The PDK used here is IHP SG13G2 with a modified .lib file: the timing, capacitance and power values were changed, while the .lef, .gds and wire RC files are unchanged. All results below are for the modified .lib, and differ from what the original PDK gives.

**src/rtl/dma_pkg.sv**
```systemverilog
// Shared AXI/DMA types for the read-side burst responder.
package dma_pkg;

    localparam int unsigned ADDR_W = 32;
    localparam int unsigned DATA_W = 512;
    localparam int unsigned LEN_W  = 8;
    localparam int unsigned STRB_W = DATA_W / 8;

    typedef logic [ADDR_W-1:0] axi_addr_t;
    typedef logic [LEN_W-1:0]  axi_len_t;
    typedef logic [STRB_W-1:0] axi_strb_t;
    typedef logic [2:0]        axi_size_t;

    localparam logic [1:0] AXI_BURST_INCR = 2'b01;

    typedef struct packed {
        axi_addr_t addr;
        axi_len_t  alen;
        axi_strb_t strb;
    } s_dma_burst_info_t;

    typedef enum logic [1:0] {
        DMA_RRESP_ERR      = 2'd0,
        DMA_LAST_EARLY_ERR = 2'd1,
        DMA_LAST_MISS_ERR  = 2'd2
    } dma_rd_err_e;

endpackage

```
**src/rtl/dma_burst_info_fifo.sv**
```systemverilog
// Small synchronous FIFO with registered full/empty flags and a zero-latency head view.
module dma_burst_info_fifo #(
    parameter int unsigned DEPTH = 4,
    parameter type         T     = logic
) (
    input  logic clk,
    input  logic rstn,
    input  logic push_i,
    input  T     data_i,
    input  logic pop_i,
    output T     head_o,
    output logic full_o,
    output logic empty_o
);

    localparam int unsigned PTR_W = (DEPTH > 1) ? $clog2(DEPTH) : 1;
    localparam int unsigned CNT_W = $clog2(DEPTH + 1);

    T                 mem_q [DEPTH];
    logic [PTR_W-1:0] wr_ptr_q, wr_ptr_d;
    logic [PTR_W-1:0] rd_ptr_q, rd_ptr_d;
    logic [CNT_W-1:0] count_q, count_d;
    logic             full_q, full_d;
    logic             empty_q, empty_d;
    logic             push_eff, pop_eff;

    assign push_eff = push_i & ~full_q;
    assign pop_eff  = pop_i & ~empty_q;

    // Pointers wrap naturally because DEPTH is a power of two.
    always_comb begin
        wr_ptr_d = wr_ptr_q;
        rd_ptr_d = rd_ptr_q;
        count_d  = count_q;
        if (push_eff) begin
            wr_ptr_d = PTR_W'(wr_ptr_q + 1'b1);
        end
        if (pop_eff) begin
            rd_ptr_d = PTR_W'(rd_ptr_q + 1'b1);
        end
        case ({push_eff, pop_eff})
            2'b10:   count_d = CNT_W'(count_q + 1'b1);
            2'b01:   count_d = CNT_W'(count_q - 1'b1);
            default: count_d = count_q;
        endcase
        full_d  = (count_d == CNT_W'(DEPTH));
        empty_d = (count_d == '0);
    end

    always_ff @(posedge clk or negedge rstn) begin
        if (!rstn) begin
            wr_ptr_q <= '0;
            rd_ptr_q <= '0;
            count_q  <= '0;
            full_q   <= 1'b0;
            empty_q  <= 1'b1;
        end else begin
            wr_ptr_q <= wr_ptr_d;
            rd_ptr_q <= rd_ptr_d;
            count_q  <= count_d;
            full_q   <= full_d;
            empty_q  <= empty_d;
        end
    end

    always_ff @(posedge clk or negedge rstn) begin
        if (!rstn) begin
            for (int unsigned i = 0; i < DEPTH; i++) begin
                mem_q[i] <= '0;
            end
        end else if (push_eff) begin
            mem_q[wr_ptr_q] <= data_i;
        end
    end

    assign head_o  = mem_q[rd_ptr_q];
    assign full_o  = full_q;
    assign empty_o = empty_q;

endmodule

```
**src/rtl/dma_rd_burst_responder.sv**
```systemverilog
// DMA read front end: issues streamer bursts on AXI AR, forwards R beats with
// per-burst strobe/last, and latches the first beat-count or response error.
module dma_rd_burst_responder
    import dma_pkg::*;
#(
    parameter int unsigned MAX_OUTSTANDING = 4
) (
    input  logic              clk,
    input  logic              rstn,
    input  logic              req_valid_i,
    input  logic [ADDR_W-1:0] req_addr_i,
    input  logic [LEN_W-1:0]  req_alen_i,
    input  logic [2:0]        req_size_i,
    input  logic [STRB_W-1:0] req_strb_i,
    output logic              req_ready_o,
    output logic              arvalid_o,
    output logic [ADDR_W-1:0] araddr_o,
    output logic [LEN_W-1:0]  arlen_o,
    output logic [2:0]        arsize_o,
    output logic [1:0]        arburst_o,
    input  logic              arready_i,
    input  logic              rvalid_i,
    input  logic [DATA_W-1:0] rdata_i,
    input  logic [1:0]        rresp_i,
    input  logic              rlast_i,
    output logic              rready_o,
    output logic              dat_valid_o,
    output logic [DATA_W-1:0] dat_data_o,
    output logic [STRB_W-1:0] dat_strb_o,
    output logic              dat_last_o,
    input  logic              dat_ready_i,
    output logic              busy_o,
    output logic              err_valid_o,
    output logic [1:0]        err_src_o,
    output logic [ADDR_W-1:0] err_addr_o,
    input  logic              err_clr_i
);

    localparam int unsigned BEAT_W = LEN_W + 1;

    s_dma_burst_info_t push_entry;
    s_dma_burst_info_t head;
    logic              info_full, info_empty;
    logic              accept, r_hs, exp_last, pop;

    logic              arvalid_q, arvalid_d;
    axi_addr_t         araddr_q, araddr_d;
    axi_len_t          arlen_q, arlen_d;
    axi_size_t         arsize_q, arsize_d;
    logic [BEAT_W-1:0] beat_q, beat_d;
    logic              err_valid_q, err_valid_d;
    dma_rd_err_e       err_src_q, err_src_d;
    axi_addr_t         err_addr_q, err_addr_d;
    logic              unused_rresp0;

    // DECERR and SLVERR both have bit 1 set; bit 0 carries no extra meaning here.
    assign unused_rresp0 = rresp_i[0];

    assign req_ready_o = (~arvalid_q | arready_i) & ~info_full;
    assign accept      = req_valid_i & req_ready_o;
    assign push_entry  = '{addr: req_addr_i, alen: req_alen_i, strb: req_strb_i};

    dma_burst_info_fifo #(
        .DEPTH (MAX_OUTSTANDING),
        .T     (s_dma_burst_info_t)
    ) u_info_fifo (
        .clk     (clk),
        .rstn    (rstn),
        .push_i  (accept),
        .data_i  (push_entry),
        .pop_i   (pop),
        .head_o  (head),
        .full_o  (info_full),
        .empty_o (info_empty)
    );

    // R path is a pure pass-through gated by having a burst to attribute beats to.
    assign rready_o    = dat_ready_i & ~info_empty;
    assign dat_valid_o = rvalid_i & ~info_empty;
    assign dat_data_o  = rdata_i;
    assign r_hs        = rvalid_i & rready_o;
    assign exp_last    = ~info_empty & (beat_q == {1'b0, head.alen});
    assign pop         = r_hs & exp_last;
    assign dat_last_o  = exp_last;
    assign dat_strb_o  = (head.alen == '0) ? head.strb : '1;

    always_comb begin
        arvalid_d = arvalid_q;
        araddr_d  = araddr_q;
        arlen_d   = arlen_q;
        arsize_d  = arsize_q;
        if (accept) begin
            arvalid_d = 1'b1;
            araddr_d  = req_addr_i;
            arlen_d   = req_alen_i;
            arsize_d  = req_size_i;
        end else if (arready_i) begin
            arvalid_d = 1'b0;
        end
    end

    always_comb begin
        beat_d = beat_q;
        if (pop) begin
            beat_d = '0;
        end else if (r_hs) begin
            beat_d = BEAT_W'(beat_q + 1'b1);
        end
    end

    // First error wins; a coincident clear discards the new error.
    always_comb begin
        err_valid_d = err_valid_q;
        err_src_d   = err_src_q;
        err_addr_d  = err_addr_q;
        if (err_clr_i) begin
            err_valid_d = 1'b0;
        end else if (!err_valid_q && r_hs) begin
            if (rresp_i[1]) begin
                err_valid_d = 1'b1;
                err_src_d   = DMA_RRESP_ERR;
                err_addr_d  = head.addr;
            end else if (rlast_i && !exp_last) begin
                err_valid_d = 1'b1;
                err_src_d   = DMA_LAST_EARLY_ERR;
                err_addr_d  = head.addr;
            end else if (exp_last && !rlast_i) begin
                err_valid_d = 1'b1;
                err_src_d   = DMA_LAST_MISS_ERR;
                err_addr_d  = head.addr;
            end
        end
    end

    always_ff @(posedge clk or negedge rstn) begin
        if (!rstn) begin
            arvalid_q   <= 1'b0;
            araddr_q    <= '0;
            arlen_q     <= '0;
            arsize_q    <= '0;
            beat_q      <= '0;
            err_valid_q <= 1'b0;
            err_src_q   <= DMA_RRESP_ERR;
            err_addr_q  <= '0;
        end else begin
            arvalid_q   <= arvalid_d;
            araddr_q    <= araddr_d;
            arlen_q     <= arlen_d;
            arsize_q    <= arsize_d;
            beat_q      <= beat_d;
            err_valid_q <= err_valid_d;
            err_src_q   <= err_src_d;
            err_addr_q  <= err_addr_d;
        end
    end

    assign arvalid_o   = arvalid_q;
    assign araddr_o    = araddr_q;
    assign arlen_o     = arlen_q;
    assign arsize_o    = arsize_q;
    assign arburst_o   = AXI_BURST_INCR;
    assign busy_o      = arvalid_q | ~info_empty;
    assign err_valid_o = err_valid_q;
    assign err_src_o   = err_src_q;
    assign err_addr_o  = err_addr_q;

endmodule

```
**config.mk**
```make
export PLATFORM = ihp-sg13g2
export DESIGN_NAME = dma_rd_burst_responder
export DESIGN_NICKNAME = d
export VERILOG_FILES = /design/src/rtl/dma_pkg.sv /design/src/rtl/dma_burst_info_fifo.sv /design/src/rtl/dma_rd_burst_responder.sv
export SDC_FILE = /design/constraint.sdc
export NUM_CORES = 1
export LEC_CHECK = 0
export BUFFER_PORTS_ARGS = -buffer_cell sg13g2_buf_2
export CORE_AREA = 18 18 421 424
export DETAILED_ROUTE_END_ITERATION = 6
export DIE_AREA = 0 0 439 442
export LIB_FILES = /design/modified/sg13g2_stdcell_typ_1p20V_25C.lib
export SYNTH_ARGS = -nofsm -noshare
export SYNTH_HDL_FRONTEND = slang
export SYNTH_SLANG_ARGS = --single-unit
```
**constraint.sdc**
```tcl
create_clock -name clk -period 1.6 [get_ports clk]
set_input_delay 0.32 -clock clk [delete_from_list [all_inputs] [get_ports clk]]
set_output_delay 0.32 -clock clk [all_outputs]
set_load 0.005 [all_outputs]
```
**ihp-sg13g2_excerpts/config.mk**
```make
# From ihp-sg13g2/config.mk (excerpt)
# The design's config.mk overrides what is set with ?=.
export DONT_USE_CELLS += \
sg13g2_lgcp_1 \
sg13g2_sighold \
sg13g2_slgcp_1 \
sg13g2_dfrbp_2
export IO_PLACER_V ?= Metal2
export IO_PLACER_H ?= Metal3
export MIN_ROUTING_LAYER    ?= Metal2
export MAX_ROUTING_LAYER    ?= Metal5
```
**ihp-sg13g2_excerpts/tech.lef**
```lef
# From ihp-sg13g2/lef/sg13g2_tech.lef (excerpt)
LAYER Metal2
  TYPE ROUTING ;
  DIRECTION VERTICAL ;
  PITCH 0.48 ;
  WIDTH 0.20 ;
END Metal2
LAYER Metal3
  TYPE ROUTING ;
  DIRECTION HORIZONTAL ;
  PITCH 0.42 ;
  WIDTH 0.20 ;
END Metal3
LAYER Metal4
  TYPE ROUTING ;
  DIRECTION VERTICAL ;
  PITCH 0.48 ;
  WIDTH 0.20 ;
END Metal4
LAYER Metal5
  TYPE ROUTING ;
  DIRECTION HORIZONTAL ;
  PITCH 0.42 ;
  WIDTH 0.20 ;
END Metal5
# From ihp-sg13g2/lef/sg13g2_stdcell.lef (excerpt)
SITE CoreSite
  CLASS CORE ;
  SIZE 0.48 BY 3.78 ;
END CoreSite
```
**ihp-sg13g2_excerpts/setRC.tcl**
```tcl
# From ihp-sg13g2/setRC.tcl (excerpt)
# Resistance in kohm and capacitance in pF, per um of wire. Final timing uses extracted values instead.
set_layer_rc -layer Metal2 -resistance 2.53519E-03 -capacitance 1.69121E-04
set_layer_rc -layer Metal3 -resistance 1.54329E-03 -capacitance 1.82832E-04
set_layer_rc -layer Metal4 -resistance 6.31424E-04 -capacitance 1.66454E-04
set_layer_rc -layer Metal5 -resistance 6.84051E-04 -capacitance 8.57431E-05
set_wire_rc -signal -resistance 2.07259E-03 -capacitance 1.73072E-04
set_wire_rc -clock -resistance 2.48603E-03 -capacitance 1.44812E-04
```
**ihp-sg13g2_excerpts/modified/cells.lib**
```liberty
/* Modified .lib (not the original IHP SG13G2 values) */
/* An excerpt, not the whole library; the values are the modified ones that the flow read. It holds,
   for a selection of cell families, the type with the most total area after synthesis of run 1.
   Some cells of the worst setup path after synthesis of run 1 are included. Delay tables are given
   for some arcs of that path, cut to the rows and columns near its slews and loads. Further tables
   are examples, with their first few index points only. Everything else is left out. */
/* /design/modified/sg13g2_stdcell_typ_1p20V_25C.lib (modified) */
library (sg13g2_stdcell_typ_1p20V_25C) {
  delay_model : table_lookup;
  capacitive_load_unit (1,pf);
  leakage_power_unit : "1pW";
  time_unit : "1ns";
  voltage_unit : "1V";
  nom_voltage : 1.2;
  power_lut_template (POWER_7x7ds1) {
    variable_1 : input_transition_time;
    variable_2 : total_output_net_capacitance;
  }
  lu_table_template (TIMING_DELAY_7x7ds1) {
    variable_1 : input_net_transition;
    variable_2 : total_output_net_capacitance;
  }
  power_lut_template (passive_POWER_7x1ds1) {
    variable_1 : input_transition_time;
  }
  cell (sg13g2_a21oi_1) {
    area : 9.072;
    cell_leakage_power : 169.426;
    pin (Y) {
      direction : "output";
      function : "!((A1*A2)+B1)";
      timing () {
        related_pin : "A2";
        timing_sense : negative_unate;
        timing_type : combinational;
        cell_fall (TIMING_DELAY_7x7ds1) {
          index_1 ("0.0186, 0.0966, 0.174");
          index_2 ("0.001, 0.0234");
          values ( \
            "0.0424146, 0.134096", \
            "0.0703494, 0.170316", \
            "0.0887122, 0.201685" \
          );
        }
      }
    }
    pin (A1) {
      direction : "input";
      capacitance : 0.00283308;
      rise_capacitance : 0.00280676;
      fall_capacitance : 0.0028594;
    }
    pin (A2) {
      direction : "input";
      capacitance : 0.00286652;
      rise_capacitance : 0.00291007;
      fall_capacitance : 0.00282297;
    }
    pin (B1) {
      direction : "input";
      capacitance : 0.00270559;
      rise_capacitance : 0.00277187;
      fall_capacitance : 0.00263932;
    }
  }
  cell (sg13g2_and2_1) {
    area : 9.072;
    cell_leakage_power : 275.22;
    pin (X) {
      direction : "output";
      function : "(A*B)";
      timing () {
        related_pin : "A";
        timing_sense : positive_unate;
        timing_type : combinational;
        cell_rise (TIMING_DELAY_7x7ds1) {
          index_1 ("0.0186, 0.0966, 0.174");
          index_2 ("0.001, 0.0234");
          values ( \
            "0.0497231, 0.101311", \
            "0.0738654, 0.126184", \
            "0.0897082, 0.142646" \
          );
        }
      }
    }
    pin (A) {
      direction : "input";
      capacitance : 0.00266969;
      rise_capacitance : 0.00267159;
      fall_capacitance : 0.00266778;
    }
    pin (B) {
      direction : "input";
      capacitance : 0.00266293;
      rise_capacitance : 0.00271897;
      fall_capacitance : 0.00260688;
    }
  }
  cell (sg13g2_buf_1) {
    area : 7.2576;
    cell_leakage_power : 258.142;
    pin (X) {
      direction : "output";
      function : "A";
      timing () {
        related_pin : "A";
        timing_sense : positive_unate;
        timing_type : combinational;
        cell_fall (TIMING_DELAY_7x7ds1) {
          index_1 ("0.0186, 0.0966");
          index_2 ("0.001, 0.0234, 0.039, 0.0648");
          values ( \
            "0.0363618, 0.0744448, 0.0985141, 0.138116", \
            "0.0589821, 0.0980738, 0.122189, 0.161822" \
          );
        }
      }
      internal_power () {
        related_pin : "A";
        rise_power (POWER_7x7ds1) {
          index_1 ("0.0186, 0.0966, 0.174");
          index_2 ("0.001, 0.0234, 0.039");
          values ( \
            "0.00754303, 0.00808423, 0.00807033", \
            "0.00718483, 0.00762843, 0.0077298", \
            "0.00723497, 0.00756039, 0.00757177" \
          );
        }
      }
    }
    pin (A) {
      direction : "input";
      capacitance : 0.00181071;
      rise_capacitance : 0.00183418;
      fall_capacitance : 0.00178724;
    }
  }
  cell (sg13g2_dfrbpq_1) {
    area : 48.9888;
    cell_leakage_power : 842.351;
    pin (Q) {
      direction : "output";
      function : "IQ";
      timing () {
        related_pin : "CLK";
        timing_sense : non_unate;
        timing_type : rising_edge;
        cell_fall (TIMING_DELAY_7x7ds1) {
          index_1 ("0.0186, 0.0966");
          index_2 ("0.001, 0.0234");
          values ( \
            "0.106457, 0.144291", \
            "0.132407, 0.170329" \
          );
        }
      }
    }
    pin (CLK) {
      direction : "input";
      capacitance : 0.00249271;
      rise_capacitance : 0.00267242;
      fall_capacitance : 0.00228306;
      internal_power () {
        rise_power (passive_POWER_7x1ds1) {
          index_1 ("0.0186, 0.0966");
          values ( \
            "0.0159074, 0.0153511" \
          );
        }
      }
    }
    pin (D) {
      direction : "input";
      capacitance : 0.00127766;
      rise_capacitance : 0.00126858;
      fall_capacitance : 0.00128675;
    }
    pin (RESET_B) {
      direction : "input";
      capacitance : 0.00457799;
      rise_capacitance : 0.00458693;
      fall_capacitance : 0.00457054;
    }
    ff (IQ,IQN) {
      clear : "RESET_B'";
      clocked_on : "CLK";
      next_state : "D";
    }
  }
  cell (sg13g2_inv_1) {
    area : 5.4432;
    cell_leakage_power : 131.047;
    pin (Y) {
      direction : "output";
      function : "!(A)";
      timing () {
        related_pin : "A";
        timing_sense : negative_unate;
        timing_type : combinational;
        cell_rise (TIMING_DELAY_7x7ds1) {
          index_1 ("0.0186, 0.0966");
          index_2 ("0.001, 0.0234");
          values ( \
            "0.0180969, 0.0747093", \
            "0.0350534, 0.112094" \
          );
        }
      }
    }
    pin (A) {
      direction : "input";
      capacitance : 0.00223661;
      rise_capacitance : 0.00227698;
      fall_capacitance : 0.00219625;
    }
  }
  cell (sg13g2_mux2_1) {
    area : 18.144;
    cell_leakage_power : 413.85;
    pin (X) {
      direction : "output";
      function : "(!S*A0)+(S*A1)";
      timing () {
        related_pin : "A0";
        timing_sense : positive_unate;
        timing_type : combinational;
        cell_rise (TIMING_DELAY_7x7ds1) {
          index_1 ("0.0186, 0.0966");
          index_2 ("0.001, 0.0234");
          values ( \
            "0.0637652, 0.120764", \
            "0.0924288, 0.149696" \
          );
        }
      }
      internal_power () {
        related_pin : "S";
        rise_power (POWER_7x7ds1) {
          index_1 ("0.0186, 0.0966, 0.174");
          index_2 ("0.001, 0.0234, 0.039");
          values ( \
            "0.0100752, 0.0104977, 0.0105282", \
            "0.00997383, 0.0103749, 0.0104397", \
            "0.0099392, 0.0102617, 0.01033" \
          );
        }
      }
    }
    pin (A0) {
      direction : "input";
      capacitance : 0.00305861;
      rise_capacitance : 0.00310531;
      fall_capacitance : 0.00301189;
    }
    pin (A1) {
      direction : "input";
      capacitance : 0.00317307;
      rise_capacitance : 0.00321959;
      fall_capacitance : 0.00312655;
    }
    pin (S) {
      direction : "input";
      capacitance : 0.00555534;
      rise_capacitance : 0.00560625;
      fall_capacitance : 0.00550443;
    }
  }
  cell (sg13g2_nand2_1) {
    area : 7.2576;
    cell_leakage_power : 115.369;
    pin (Y) {
      direction : "output";
      function : "!(A*B)";
      timing () {
        related_pin : "A";
        timing_sense : negative_unate;
        timing_type : combinational;
        cell_rise (TIMING_DELAY_7x7ds1) {
          index_1 ("0.0186, 0.0966");
          index_2 ("0.001, 0.0234, 0.039");
          values ( \
            "0.0206734, 0.0790429, 0.118387", \
            "0.0397721, 0.117857, 0.158605" \
          );
        }
      }
    }
    pin (A) {
      direction : "input";
      capacitance : 0.00282821;
      rise_capacitance : 0.00286909;
      fall_capacitance : 0.00278734;
    }
    pin (B) {
      direction : "input";
      capacitance : 0.00291856;
      rise_capacitance : 0.00303411;
      fall_capacitance : 0.002803;
    }
  }
  cell (sg13g2_nor2_1) {
    area : 7.2576;
    pin (Y) {
      direction : "output";
      function : "!(A+B)";
      timing () {
        related_pin : "A";
        timing_sense : negative_unate;
        timing_type : combinational;
        cell_fall (TIMING_DELAY_7x7ds1) {
          index_1 ("0.0966, 0.174");
          index_2 ("0.001, 0.0234");
          values ( \
            "0.0534942, 0.128177", \
            "0.0691734, 0.164991" \
          );
        }
      }
    }
    pin (A) {
      direction : "input";
      capacitance : 0.00331434;
      rise_capacitance : 0.00328328;
      fall_capacitance : 0.00334541;
    }
    pin (B) {
      direction : "input";
      capacitance : 0.00318178;
      rise_capacitance : 0.00326212;
      fall_capacitance : 0.00310142;
    }
  }
  cell (sg13g2_nor4_1) {
    area : 10.8864;
    cell_leakage_power : 285.319;
    pin (Y) {
      direction : "output";
      function : "!(A+B+C+D)";
      timing () {
        related_pin : "C";
        timing_sense : negative_unate;
        timing_type : combinational;
        cell_rise (TIMING_DELAY_7x7ds1) {
          index_1 ("0.0186, 0.0966, 0.174");
          index_2 ("0.001, 0.0234, 0.039");
          values ( \
            "0.101537, 0.37913, 0.569774", \
            "0.126429, 0.406002, 0.597307", \
            "0.144089, 0.431463, 0.622916" \
          );
        }
      }
    }
    pin (A) {
      direction : "input";
      capacitance : 0.00325556;
      rise_capacitance : 0.00321812;
      fall_capacitance : 0.00329299;
    }
    pin (B) {
      direction : "input";
      capacitance : 0.00327327;
      rise_capacitance : 0.00326332;
      fall_capacitance : 0.00328321;
    }
    pin (C) {
      direction : "input";
      capacitance : 0.00323984;
      rise_capacitance : 0.00325493;
      fall_capacitance : 0.00322474;
    }
    pin (D) {
      direction : "input";
      capacitance : 0.00308752;
      rise_capacitance : 0.00318766;
      fall_capacitance : 0.0029874;
    }
  }
  cell (sg13g2_o21ai_1) {
    area : 9.072;
    cell_leakage_power : 310.268;
    pin (Y) {
      direction : "output";
      function : "!((A1+A2)*B1)";
      timing () {
        related_pin : "A1";
        timing_sense : negative_unate;
        timing_type : combinational;
        cell_rise (TIMING_DELAY_7x7ds1) {
          index_1 ("0.0186, 0.0966");
          index_2 ("0.001, 0.0234");
          values ( \
            "0.0447838, 0.14983", \
            "0.0638834, 0.171541" \
          );
        }
      }
    }
    pin (A1) {
      direction : "input";
      capacitance : 0.00337155;
      rise_capacitance : 0.00346418;
      fall_capacitance : 0.00327892;
    }
    pin (A2) {
      direction : "input";
      capacitance : 0.0033406;
      rise_capacitance : 0.00352754;
      fall_capacitance : 0.00315366;
    }
    pin (B1) {
      direction : "input";
      capacitance : 0.00320963;
      rise_capacitance : 0.00329962;
      fall_capacitance : 0.00311964;
    }
  }
  cell (sg13g2_or2_1) {
    area : 9.072;
    cell_leakage_power : 233.237;
    pin (X) {
      direction : "output";
      function : "(A+B)";
      timing () {
        related_pin : "A";
        timing_sense : positive_unate;
        timing_type : combinational;
        cell_fall (TIMING_DELAY_7x7ds1) {
          index_1 ("0.0186, 0.0966, 0.174");
          index_2 ("0.001, 0.0234, 0.039");
          values ( \
            "0.0751099, 0.127475, 0.156657", \
            "0.0988913, 0.151922, 0.181131", \
            "0.115502, 0.169896, 0.199329" \
          );
        }
      }
    }
    pin (A) {
      direction : "input";
      capacitance : 0.00190094;
      rise_capacitance : 0.00189366;
      fall_capacitance : 0.00190821;
    }
    pin (B) {
      direction : "input";
      capacitance : 0.00176878;
      rise_capacitance : 0.0018087;
      fall_capacitance : 0.00172886;
    }
  }
  cell (sg13g2_tiehi) {
    area : 7.2576;
    cell_leakage_power : 151.553;
    pin (L_HI) {
      direction : "output";
      function : "1";
    }
  }
  cell (sg13g2_xnor2_1) {
    area : 14.5152;
    cell_leakage_power : 525.871;
    pin (Y) {
      direction : "output";
      function : "!(A^B)";
      timing () {
        related_pin : "A";
        timing_sense : non_unate;
        timing_type : combinational;
        cell_rise (TIMING_DELAY_7x7ds1) {
          index_1 ("0.0186, 0.0966");
          index_2 ("0.001, 0.0234");
          values ( \
            "0.0375333, 0.128626", \
            "0.0565371, 0.150822" \
          );
        }
      }
    }
    pin (A) {
      direction : "input";
      capacitance : 0.00421634;
      rise_capacitance : 0.00424124;
      fall_capacitance : 0.00419145;
    }
    pin (B) {
      direction : "input";
      capacitance : 0.00381623;
      rise_capacitance : 0.00383221;
      fall_capacitance : 0.00380026;
    }
  }
}
```
(results with the modified .lib)
Use of the excerpt's cells after synthesis of run 1
- cells by type (library cell ; number ; total area (sq um)):
    dfrbpq_1 ; 513 ; 25131.3
    mux2_1 ; 494 ; 8963.1
    buf_1 ; 721 ; 5232.7
    or2_1 ; 66 ; 598.8
    xnor2_1 ; 15 ; 217.7
    o21ai_1 ; 19 ; 172.4
    nand2_1 ; 20 ; 145.2
    a21oi_1 ; 12 ; 108.9
    nor4_1 ; 10 ; 108.9
    and2_1 ; 8 ; 72.6
    nor2_1 ; 7 ; 50.8
    inv_1 ; 9 ; 49.0
    tiehi ; 1 ; 7.3
    types not in the excerpt (21) ; 165 ; 4704.6
    total ; 2060 ; 45563.0

Cell delays on the worst setup path before layout of run 1
No wires, ideal clock.
- path type: reg2out
- clock arrival at the launching flip-flop: 0.0000 ns
- arc by arc (library cell ; arc ; edges ; input slew (ns) ; fanout ; load (pF) ; arc delay (ns)):
    dfrbpq_1 ; CLK to Q ; rise to fall ; 0.0000 ; 1 ; 0.0021 ; 0.1021
    buf_2 ; A to X ; fall to fall ; 0.0121 ; 2 ; 0.0122 ; 0.0504
    buf_8 ; A to X ; fall to fall ; 0.0220 ; 10 ; 0.0510 ; 0.0568
    buf_1 ; A to X ; fall to fall ; 0.0238 ; 10 ; 0.0281 ; 0.0833
    nor4_1 ; A to Y ; fall to rise ; 0.0648 ; 1 ; 0.0029 ; 0.1598
    a21oi_1 ; A2 to Y ; rise to fall ; 0.1174 ; 1 ; 0.0032 ; 0.0856
    nor4_1 ; C to Y ; fall to rise ; 0.0489 ; 1 ; 0.0033 ; 0.1396
    nor2_1 ; A to Y ; rise to fall ; 0.1252 ; 1 ; 0.0018 ; 0.0622
    buf_1 ; A to X ; fall to fall ; 0.0383 ; 10 ; 0.0184 ; 0.0718
    buf_1 ; A to X ; fall to fall ; 0.0451 ; 10 ; 0.0191 ; 0.0751
    or2_1 ; A to X ; fall to fall ; 0.0466 ; 1 ; 0.0050 ; 0.0930
- data arrival time: 0.9795 ns
- required time: 1.2800 ns
- setup slack: 0.3005 ns

(results with the modified .lib)
==> results.yml, run 1 <==
sta:
  setup_slack_ns: -0.0178
  max-slew-margin-rel_pct: 85.7
  final_max_slew_viol_count: 0
  rsz0062_at_grt: "true"
  post-route-period-util_pct: 101
  fmax_mhz: 618
  tightest_slew_ns: 0.359
  drv_fanout: 1
  clock_skew_ns: 0.0152
  hold_violations: 0
  fin_crit_ns: 1.62
  finalSetupViolCount: 10
  fin_tns_setup_ns: -0.0523
floorplan:
  die_y_um: 442
  start_util_pct: 28.0
  row_count: 107
  core-area_mm2: 0.163
  taps: 0
  fp.dieArea_mm2: 0.194
  die_w_um: 439
  io_pins: 1291
cells_and_area:
  final_cell_area_mm2: 0.0492
  antenna_cells: 0
  multi_input_area_mm2: 0.0150
  syn_to_final_growth_pct: 8.08
  drive_gt1_share_pct: 23.2
  seq_area_mm2: 0.0251
  final_nets: 2566
  nFillCells: 10129
worst_setup_path:
  crit_path_start: "u_info_fifo.rd_ptr_q[1]$_DFFE_PN0P_"
  cpMostUsedCell: "buf_8"
  slowest_stage: "nor4_2"
  crit_path_max_fanout: 6
  path_cells: "buf_8, nand2b_1, nor4_2, a21oi_2, nor4_2, nor2_2, buf_8, buf_8, or2_2, buf_2"
  critPathMaxStageDelay_ns: 0.18
  endpoint_kind: "primary output"
  crit_type: "reg2out"
  rr_startpoint: "u_info_fifo.rd_ptr_q[0]$_DFFE_PN0P_"
  worstPathRequired_ns: 1.28
  worstRegToRegCells: 10
  arrival_ns: 1.30
  startpoint_type: "flip-flop"
clock_tree:
  cts_hold_buffers: 0
  worstSkewPairLatency_ns: 0.21
  root_buffer: "buf_16"
  clkSlewWorstSetupHoldPaths_ns: 0.02
  htree_levels: 4
  clockBufferDepth: 3
  numCtsBuffers: 82
  cts_sinks: 513
  cts_tree: "done"
synth:
  synthTopCellsByArea: "dfrbpq_1 (55%), mux2_1 (20%), buf_1 (11%)"
  yosysWarningCount: 1
  synth_fp_nets: 2689
  yosysSeqAreaShare_pct: 55.2
  netlist_area_mm2: 0.0456
  ys_ff_latch: 513
  avgSynthCellArea_um2: 22.1
  synth_top_area_share_pct: 55.2
  synthFlopType: "dfrbpq_1"
  synthCells: 2060
  yosysMostFrequentCell: "buf_1"
  ys_types: 34
  synth_top_area_cell: "dfrbpq_1"
  synth_commonest_cells: "buf_1 (721), dfrbpq_1 (513), mux2_1 (494)"
hold_path:
  hp-class: "reg2reg"
  hp-start: "u_info_fifo.count_q[2]$_DFF_PN0_"
  hold_path_depth: 1
grt:
  grt_pass1_wl_um: 240000
  grt_max_degree: 17
  grt_pass1_vias: 16181
  grt_overflow: 0
  antenna_found_initial: 3
  grt.total_usage_pct: 12.8
outcome:
  status: "complete, but fails checks"
  violations: "max-fanout violations, negative setup slack"
power_and_ir_drop:
  leakage_uw: 19.2
  power.density_mw_per_mm2: 1410
  ir_drop_uv: 13200
detailed_routing:
  top_layer_used: "Metal5"
  route.metal4.wl_um: 8810
  routed_via_density: 7.75
  vias: 15130
  drtIter0Drc: 1171
  ant_nets: 0
  drc: 0
  wl_per_cell_um: 103
  wl_metal3_um: 101000
  wl_um: 201000
  wl_metal2_um: 85600
  dr.pass1.iters: 5
placement:
  dpl_cell_area_mm2: 0.0444
  dpl.hpwl_um: 178000
  dp_slack_ns: -0.0464
  portBuffers: 263
  place_congestion: 0.641
flow_run:
  drv_cap: 0
-- worst paths after layout --
kind                                                      end  slack, ns
hold / removal               u_info_fifo.count_q[2]$_DFF_PN0_       0.21
min in group asynchronous  u_info_fifo.mem_q[393]$_DFFE_PN0P_       0.37
setup / recovery                                dat_strb_o[2]      -0.02
hold reg to reg              u_info_fifo.count_q[2]$_DFF_PN0_       0.21
max in group asynchronous  u_info_fifo.mem_q[331]$_DFFE_PN0P_       0.71
setup reg to reg                   err_addr_o[21]$_DFFE_PN0P_       0.05
-- area by class of cell --
type / count / share of cell area, %
sequential: 513 / 51.0
multi-input combinational: 799 / 30.4
timing repair buffer: 530 / 9.47
clock buffer: 97 / 8.93
inverter: 9 / 0.0995
clock inverter: 2 / 0.0479
tie: 2 / 0.0295
-- sequential cells by signal, summed over array words and instances (netlist names) --
name / cells
arvalid_o: 1
u_info_fifo.empty_o: 1
beat_q: 9
arlen_o: 8
u_info_fifo.wr_ptr_q: 2
u_info_fifo.mem_q: 416
u_info_fifo.count_q: 3
err_src_o: 2
err_addr_o: 32
u_info_fifo.rd_ptr_q: 2
err_valid_o: 1
u_info_fifo.full_o: 1
araddr_o: 32
arsize_o: 3
-- per-layer routing --
metal | vias up | global-route usage (%)
Metal5 | - | 1.31
Metal3 | 513 | 23.2
Metal2 | 7672 | 24.5
Metal1 | 6809 | -
Metal4 | 136 | 2.33
-- critical path, delay by kind of cell, from the launching register on --
| family | cells | cell delay, ns |
|---|---|---|
| simple gates | 5 | 0.64 |
| buf+inv | 4 | 0.24 |
| flops | 1 | 0.14 |
| compound gates | 1 | 0.07 |
-- cells by family after synthesis --
group,synth area share [%]
buffers and inverters,12.1
flip-flops,55.2
other,0.0319
XOR/XNOR,0.510
multiplexers,28.4
AO/OA/AOI/OAI,0.764
AND/OR/NAND/NOR,3.03
-- where the power goes --
group          internal, uW  switching, uW  total, uW
Sequential            37500           2540      40100
Combinational          9080           4860      13900
Clock                 11600           3720      15400
-- what timing repair did --
action                                  in CTS  in global routing
resized for setup                           24                 41
endpoints found under the hold margin        0                  0
pin swaps                                    7                 27
endpoints found under the setup margin      65                 73
setup buffers                                4                  9
-- through the flow --
stage | hold WS, ns | utilization (%) | power [uW] | instances
floorplan | 0.199 | - | 49900 | 2060
global placement | 0.198 | 27.3 | 53400 | 1841
detailed placement | 0.208 | 27.3 | 53900 | 1841
CTS | 0.197 | 30.0 | 69400 | 1944
global route | 0.189 | 30.2 | 71200 | 1952
finish | 0.211 | 30.2 | 69400 | 1952
-- cell usage in the layout, fill, tap and decap left out, drive strengths merged, types with 11 or more instances in the layout --
master and count:
mux2 494, nor3 11, o21ai 19, inv 11, nand2 20, nor4 12, buf 627, mux4 104
a21oi 12, dfrbpq 513, xnor2 15, or2 66
(Power assumes the default switching activity.)
==> run 2: changes to the inputs <==
Settings changed: CORE_AREA 18 18 421 424 to 18 18 422 425, DIE_AREA 0 0 439 442 to 0 0 440 443.
(results with the modified .lib)
==> results.yml, run 2 (synthesis gave the netlist of run 1 again) <==
outcome:
  status: "complete, but fails checks"
  violations: "max-fanout violations"
clock_tree:
  root_buffer: "buf_16"
  clkSlewWorstSetupHoldPaths_ns: 0.02
  cts_tree: "done"
  clockBufferDepth: 3
  numCtsBuffers: 82
  cts_sinks: 513
  worstSkewPairLatency_ns: 0.23
  cts_hold_buffers: 0
  htree_levels: 4
hold_path:
  hp-class: "in2reg"
  hp-start: "err_clr_i"
worst_setup_path:
  endpoint_kind: "primary output"
  rr_startpoint: "u_info_fifo.rd_ptr_q[1]$_DFFE_PN0P_"
  startpoint_type: "flip-flop"
  worstPathRequired_ns: 1.28
  crit_path_max_fanout: 7
  arrival_ns: 1.26
  crit_path_start: "u_info_fifo.rd_ptr_q[1]$_DFFE_PN0P_"
  crit_type: "reg2out"
power_and_ir_drop:
  power.density_mw_per_mm2: 1400
  p_sw_uw: 11200
  leakage_uw: 19.1
  ir_drop_uv: 15500
  p_int_uw: 58500
  pwr-share-comb_pct: 20.5
  pwr-share-clk_pct: 22.0
  seqPwrFrac_pct: 57.5
  swShare_pct: 16.0
sta:
  final_max_slew_viol_count: 0
  fmax_mhz: 634
  clock_skew_ns: 0.0348
  fin_tns_setup_ns: 0
  finalSetupViolCount: 0
  fin_crit_ns: 1.58
  max-slew-margin-rel_pct: 87.2
  tightest_slew_ns: 0.322
  drv_fanout: 1
  hold_violations: 0
  post-route-period-util_pct: 98.5
  rsz0062_at_grt: "true"
cells_and_area:
  syn_to_final_growth_pct: 9.06
  final_nets: 2578
  final_cell_mix: "dfrbpq_1 (511), mux2_1 (493), buf_2 (333), buf_1 (184), buf_16 (105)"
  final_cell_area_mm2: 0.0497
  seq_area_mm2: 0.0251
  top_register: "u_info_fifo.mem_q"
  antenna_cells: 0
  largest_reg_flops: 416
  drive_gt1_share_pct: 24.5
  nFillCells: 10190
  multi_input_area_mm2: 0.0150
  final_common_cell: "dfrbpq_1"
detailed_routing:
  drc: 0
  wl_metal2_um: 87800
  drtIter0Drc: 912
  routed_via_density: 7.67
  dr.pass1.iters: 4
  wl_metal3_um: 99800
  wl_um: 202000
  vias: 15059
  route.metal4.wl_um: 8630
  wl_per_cell_um: 103
  ant_nets: 0
floorplan:
  taps: 0
  die_w_um: 440
  die_y_um: 443
  core-area_mm2: 0.163
  io_pins: 1291
  row_count: 107
  fp.dieArea_mm2: 0.195
  start_util_pct: 27.9
placement:
  portBuffers: 263
  dpl_cell_area_mm2: 0.0445
  dpl.hpwl_um: 178000
  place_congestion: 0.866
grt:
  grt_pass1_vias: 16197
  grt_max_degree: 17
  grt_pass1_wl_um: 244000
  grt.total_usage_pct: 12.9
  antenna_found_initial: 4
  grt_overflow: 0
flow_run:
  drv_cap: 0
==> run 2: cell types whose count changed in the layout (fill, tap and decap cells not counted), moves of 2 or more <==
cell     change
nor4_2       +2
buf_4        +2
a21oi_1      -2
buf_1        -7
a21oi_2      +2
buf_16       +7
buf_2        +9
nor4_1       -2
==> run 2: final timing paths <==
kind	end	slack, ns	cells past startpoint
setup / recovery	dat_strb_o[63]	0.02	11
hold / removal	err_valid_o$_DFFE_PN0P_	0.19	2
setup reg to reg	err_addr_o[19]$_DFFE_PN0P_	0.07	14
hold reg to reg	beat_q[5]$_DFFE_PN0P_	0.21	1
max in group asynchronous	u_info_fifo.mem_q[37]$_DFFE_PN0P_	0.72	5
min in group asynchronous	u_info_fifo.mem_q[126]$_DFFE_PN0P_	0.31	1
==> run 2: critical path, cell delays in order (launching register included) <==
cell	delay (ns)
dfrbpq_2	0.14
buf_8	0.06
buf_8	0.04
nand2b_1	0.07
nor4_2	0.11
a21oi_2	0.06
nor3_2	0.13
nor2_2	0.07
buf_2	0.06
buf_8	0.06
or2_2	0.16
buf_2	0.07
==> run 2: timing repair <==
action	in CTS	in global routing
pin swaps	14	64
gates resized for setup	45	57
hold endpoints to repair	0	0
endpoints found under the setup margin	65	99
setup buffers	8	12
==> run 2: metal layers <==
| metal | track usage, % | share of wire (%) |
|---|---|---|
| Metal5 | 1.23 | 2.7 |
| Metal4 | 2.00 | 4.3 |
| Metal3 | 23.1 | 50 |
| Metal2 | 25.7 | 44 |
==> run 2: cell type report <==
cell class	instances	share of cell area [%]
clock buffer	97	8.85
clock inverter	2	0.0475
inverter	9	0.0986
multi-input combinational	799	30.2
sequential	513	50.6
tie	2	0.0292
timing repair buffer	542	10.2
==> run 2: power groups by stage <==
stage,clock network [uW],logic (uW),registers [uW]
2_1_floorplan,0,10700,39100
3_3_place_gp,0,13600,39800
3_5_place_dp,0,13800,40100
4_1_cts,15400,14000,40000
5_1_grt,15900,15200,40500
6_report,15400,14300,40100
==> run 2: stage by stage <==
| stage | setup WS, ns | hold slack (ns) | utilization (%) | power (uW) | cells |
|---|---|---|---|---|---|
| CTS | -0.0107 | 0.181 | 30.1 | 69400 | 1952 |
| floorplan | 0.300 | 0.199 | - | 49900 | 2060 |
| detailed placement | 0.0110 | 0.210 | 27.2 | 53900 | 1846 |
| global placement | 0.0161 | 0.198 | 27.2 | 53400 | 1846 |
| finish | 0.0239 | 0.195 | 30.4 | 69700 | 1964 |
| global route | -0.164 | 0.0461 | 30.4 | 71600 | 1964 |
==> run 3: changes to the inputs <==
Settings changed: CORE_AREA 18 18 422 425 to 18 18 421 424, DIE_AREA 0 0 440 443 to 0 0 439 442, SYNTH_HIERARCHICAL set to 1.
(results with the modified .lib)
==> results.yml, run 3 <==
grt:
  grt_max_degree: 17
  grt_pass1_vias: 16308
  grt.total_usage_pct: 8.73
  grt_pass1_wl_um: 178000
  antenna_found_initial: 1
  grt_overflow: 0
clock_tree:
  cts_sinks: 513
  cts_tree: "done"
  numCtsBuffers: 82
  root_buffer: "buf_16"
  worstSkewPairLatency_ns: 0.20
  htree_levels: 4
  clkSlewWorstSetupHoldPaths_ns: 0.02
  cts_hold_buffers: 0
  clockBufferDepth: 3
worst_setup_path:
  endpoint_kind: "flip-flop"
  crit_type: "reg2reg"
  r2r_slack_ns: 0.03
  worstPathRequired_ns: 1.71
  startpoint_type: "flip-flop"
  crit_path_max_fanout: 6
  arrival_ns: 1.69
sta:
  drv_fanout: 1
  max-slew-margin-rel_pct: 87.5
  tightest_slew_ns: 0.313
  final_max_slew_viol_count: 0
  fin_tns_setup_ns: 0
  post-route-period-util_pct: 98.2
  rsz0062_at_grt: "true"
  clock_skew_ns: 0.00615
  finalSetupViolCount: 0
  fmax_mhz: 636
  fin_crit_ns: 1.57
  hold_violations: 0
placement:
  dpl.hpwl_um: 112000
  place_congestion: 0.551
  dpl_cell_area_mm2: 0.0442
  portBuffers: 263
detailed_routing:
  vias: 14509
  drc: 0
  dr.pass1.iters: 4
  ant_nets: 0
  wl_per_cell_um: 70.8
  drtIter0Drc: 814
  wl_um: 138000
  routed_via_density: 7.44
synth:
  synthFlopType: "dfrbpq_1"
  avgSynthCellArea_um2: 23.9
  synth_fp_nets: 2520
  ys_types: 38
  synthCells: 1891
  yosysMostFrequentCell: "buf_1"
  ys_ff_latch: 513
  synth_top_area_share_pct: 55.5
  synth_commonest_cells: "buf_1 (541), dfrbpq_1 (513), mux2_1 (491)"
  synthTopCellsByArea: "dfrbpq_1 (56%), mux2_1 (20%), mux4_1 (8.8%)"
  yosysWarningCount: 4
  yosysSeqAreaShare_pct: 55.5
  synth_top_area_cell: "dfrbpq_1"
  netlist_area_mm2: 0.0452
floorplan:
  core-area_mm2: 0.163
  row_count: 107
  die_w_um: 439
  io_pins: 1291
  start_util_pct: 27.8
  taps: 0
  fp.dieArea_mm2: 0.194
  die_y_um: 442
cells_and_area:
  nFillCells: 10136
  final_common_cell: "dfrbpq_1"
  drive_gt1_share_pct: 24.7
  final_cell_mix: "dfrbpq_1 (511), mux2_1 (491), buf_2 (345), buf_1 (202), mux4_1 (104)"
  seq_area_mm2: 0.0251
  largest_reg_flops: 416
  final_nets: 2564
  multi_input_area_mm2: 0.0146
  top_register: "u_info_fifo/mem_q"
  syn_to_final_growth_pct: 8.74
  final_cell_area_mm2: 0.0492
power_and_ir_drop:
  power.density_mw_per_mm2: 1360
  leakage_uw: 19.2
  fin_total_pwr_uw: 66700
  ir_drop_uv: 13300
outcome:
  status: "complete, but fails checks"
  violations: "max-fanout violations"
hold_path:
  hp-class: "reg2reg"
flow_run:
  drv_cap: 0
==> run 3: changes by cell type after synthesis, moves of 6 or more <==
| cell | previous run | this run |
|---|---|---|
| buf_2 | 10 | 21 |
| buf_8 | 1 | 24 |
| nor3_1 | 10 | 4 |
| o21ai_1 | 19 | 4 |
| buf_1 | 721 | 541 |
| a21oi_1 | 12 | 5 |
| buf_16 | 2 | 17 |
| nand2_1 | 20 | 6 |
==> run 3: layout make-up <==
type	count	share of cell area (%)
flip-flops and latches	513	51.1
clock buffers	97	8.94
inverters	11	0.122
diodes	1	0.0111
tie cells	2	0.0295
repair buffers	566	10.1
multi-input cells	759	29.6
clock inverters	2	0.0479
==> run 3: cells by family after synthesis <==
logic type / synth area share (%)
AND/OR/NAND/NOR: 2.65
other: 0.0321
XOR/XNOR: 0.674
buffers and inverters: 12.3
flip-flops: 55.5
AO/OA/AOI/OAI: 0.373
multiplexers: 28.4
==> run 3: repair_timing <==
action,CTS,global route
resized for setup,39,23
pin swaps,4,8
endpoints found under the setup margin,63,81
setup buffers,4,34
==> run 3: critical path, cell delays in order (launching register included) <==
cell      delay, ns
dfrbpq_2       0.15
buf_8          0.06
buf_1          0.04
buf_1          0.04
buf_1          0.04
buf_1          0.04
buf_1          0.05
buf_1          0.04
buf_1          0.04
buf_1          0.04
buf_1          0.04
buf_1          0.04
buf_1          0.04
buf_1          0.04
buf_1          0.04
buf_1          0.05
buf_1          0.05
buf_1          0.05
buf_1          0.04
buf_1          0.04
buf_1          0.05
buf_1          0.04
buf_1          0.04
buf_1          0.04
buf_1          0.06
mux4_1         0.19
mux2_1         0.09
==> run 3: final timing paths <==
check                                                         start                                   to  cells after the start
worst min register to register  u_info_fifo/wr_ptr_q[1]$_DFFE_PN0P_  u_info_fifo/wr_ptr_q[1]$_DFFE_PN0P_                      1
worst min-delay path            u_info_fifo/wr_ptr_q[1]$_DFFE_PN0P_  u_info_fifo/wr_ptr_q[1]$_DFFE_PN0P_                      1
min in group asynchronous                                      rstn   u_info_fifo/mem_q[388]$_DFFE_PN0P_                      1
worst max-delay path            u_info_fifo/rd_ptr_q[0]$_DFFE_PN0P_            err_addr_o[0]$_DFFE_PN0P_                     26
max in group asynchronous                                      rstn   u_info_fifo/mem_q[252]$_DFFE_PN0P_                      5
worst max register to register  u_info_fifo/rd_ptr_q[0]$_DFFE_PN0P_            err_addr_o[0]$_DFFE_PN0P_                     26
==> run 3: per-layer routing <==
layer | global-route usage, % | up-vias | routed length [um]
Metal1 | - | 6706 | -
Metal4 | 2.58 | 92 | 8760
Metal2 | 16.7 | 7163 | 59600
Metal5 | 1.58 | - | 6540
Metal3 | 14.3 | 548 | 63300
==> run 3: metrics by stage <==
stage	hold WS (ns)	instances	setup WS, ns	util (%)
2_1_floorplan	0.191	1891	0.0184	-
3_3_place_gp	0.200	1817	-0.0165	27.2
3_5_place_dp	0.205	1817	-0.0513	27.2
4_1_cts	0.207	1918	-0.00446	30.0
5_1_grt	0.201	1951	-0.0687	30.2
6_report	0.208	1951	0.0285	30.2
==> run 3: report_power, final <==
| group | switching (uW) | internal (uW) |
|---|---|---|
| sequential | 2400 | 37600 |
| clock | 3670 | 11600 |
| combinational | 3710 | 7720 |
| total | 9780 | 56900 |
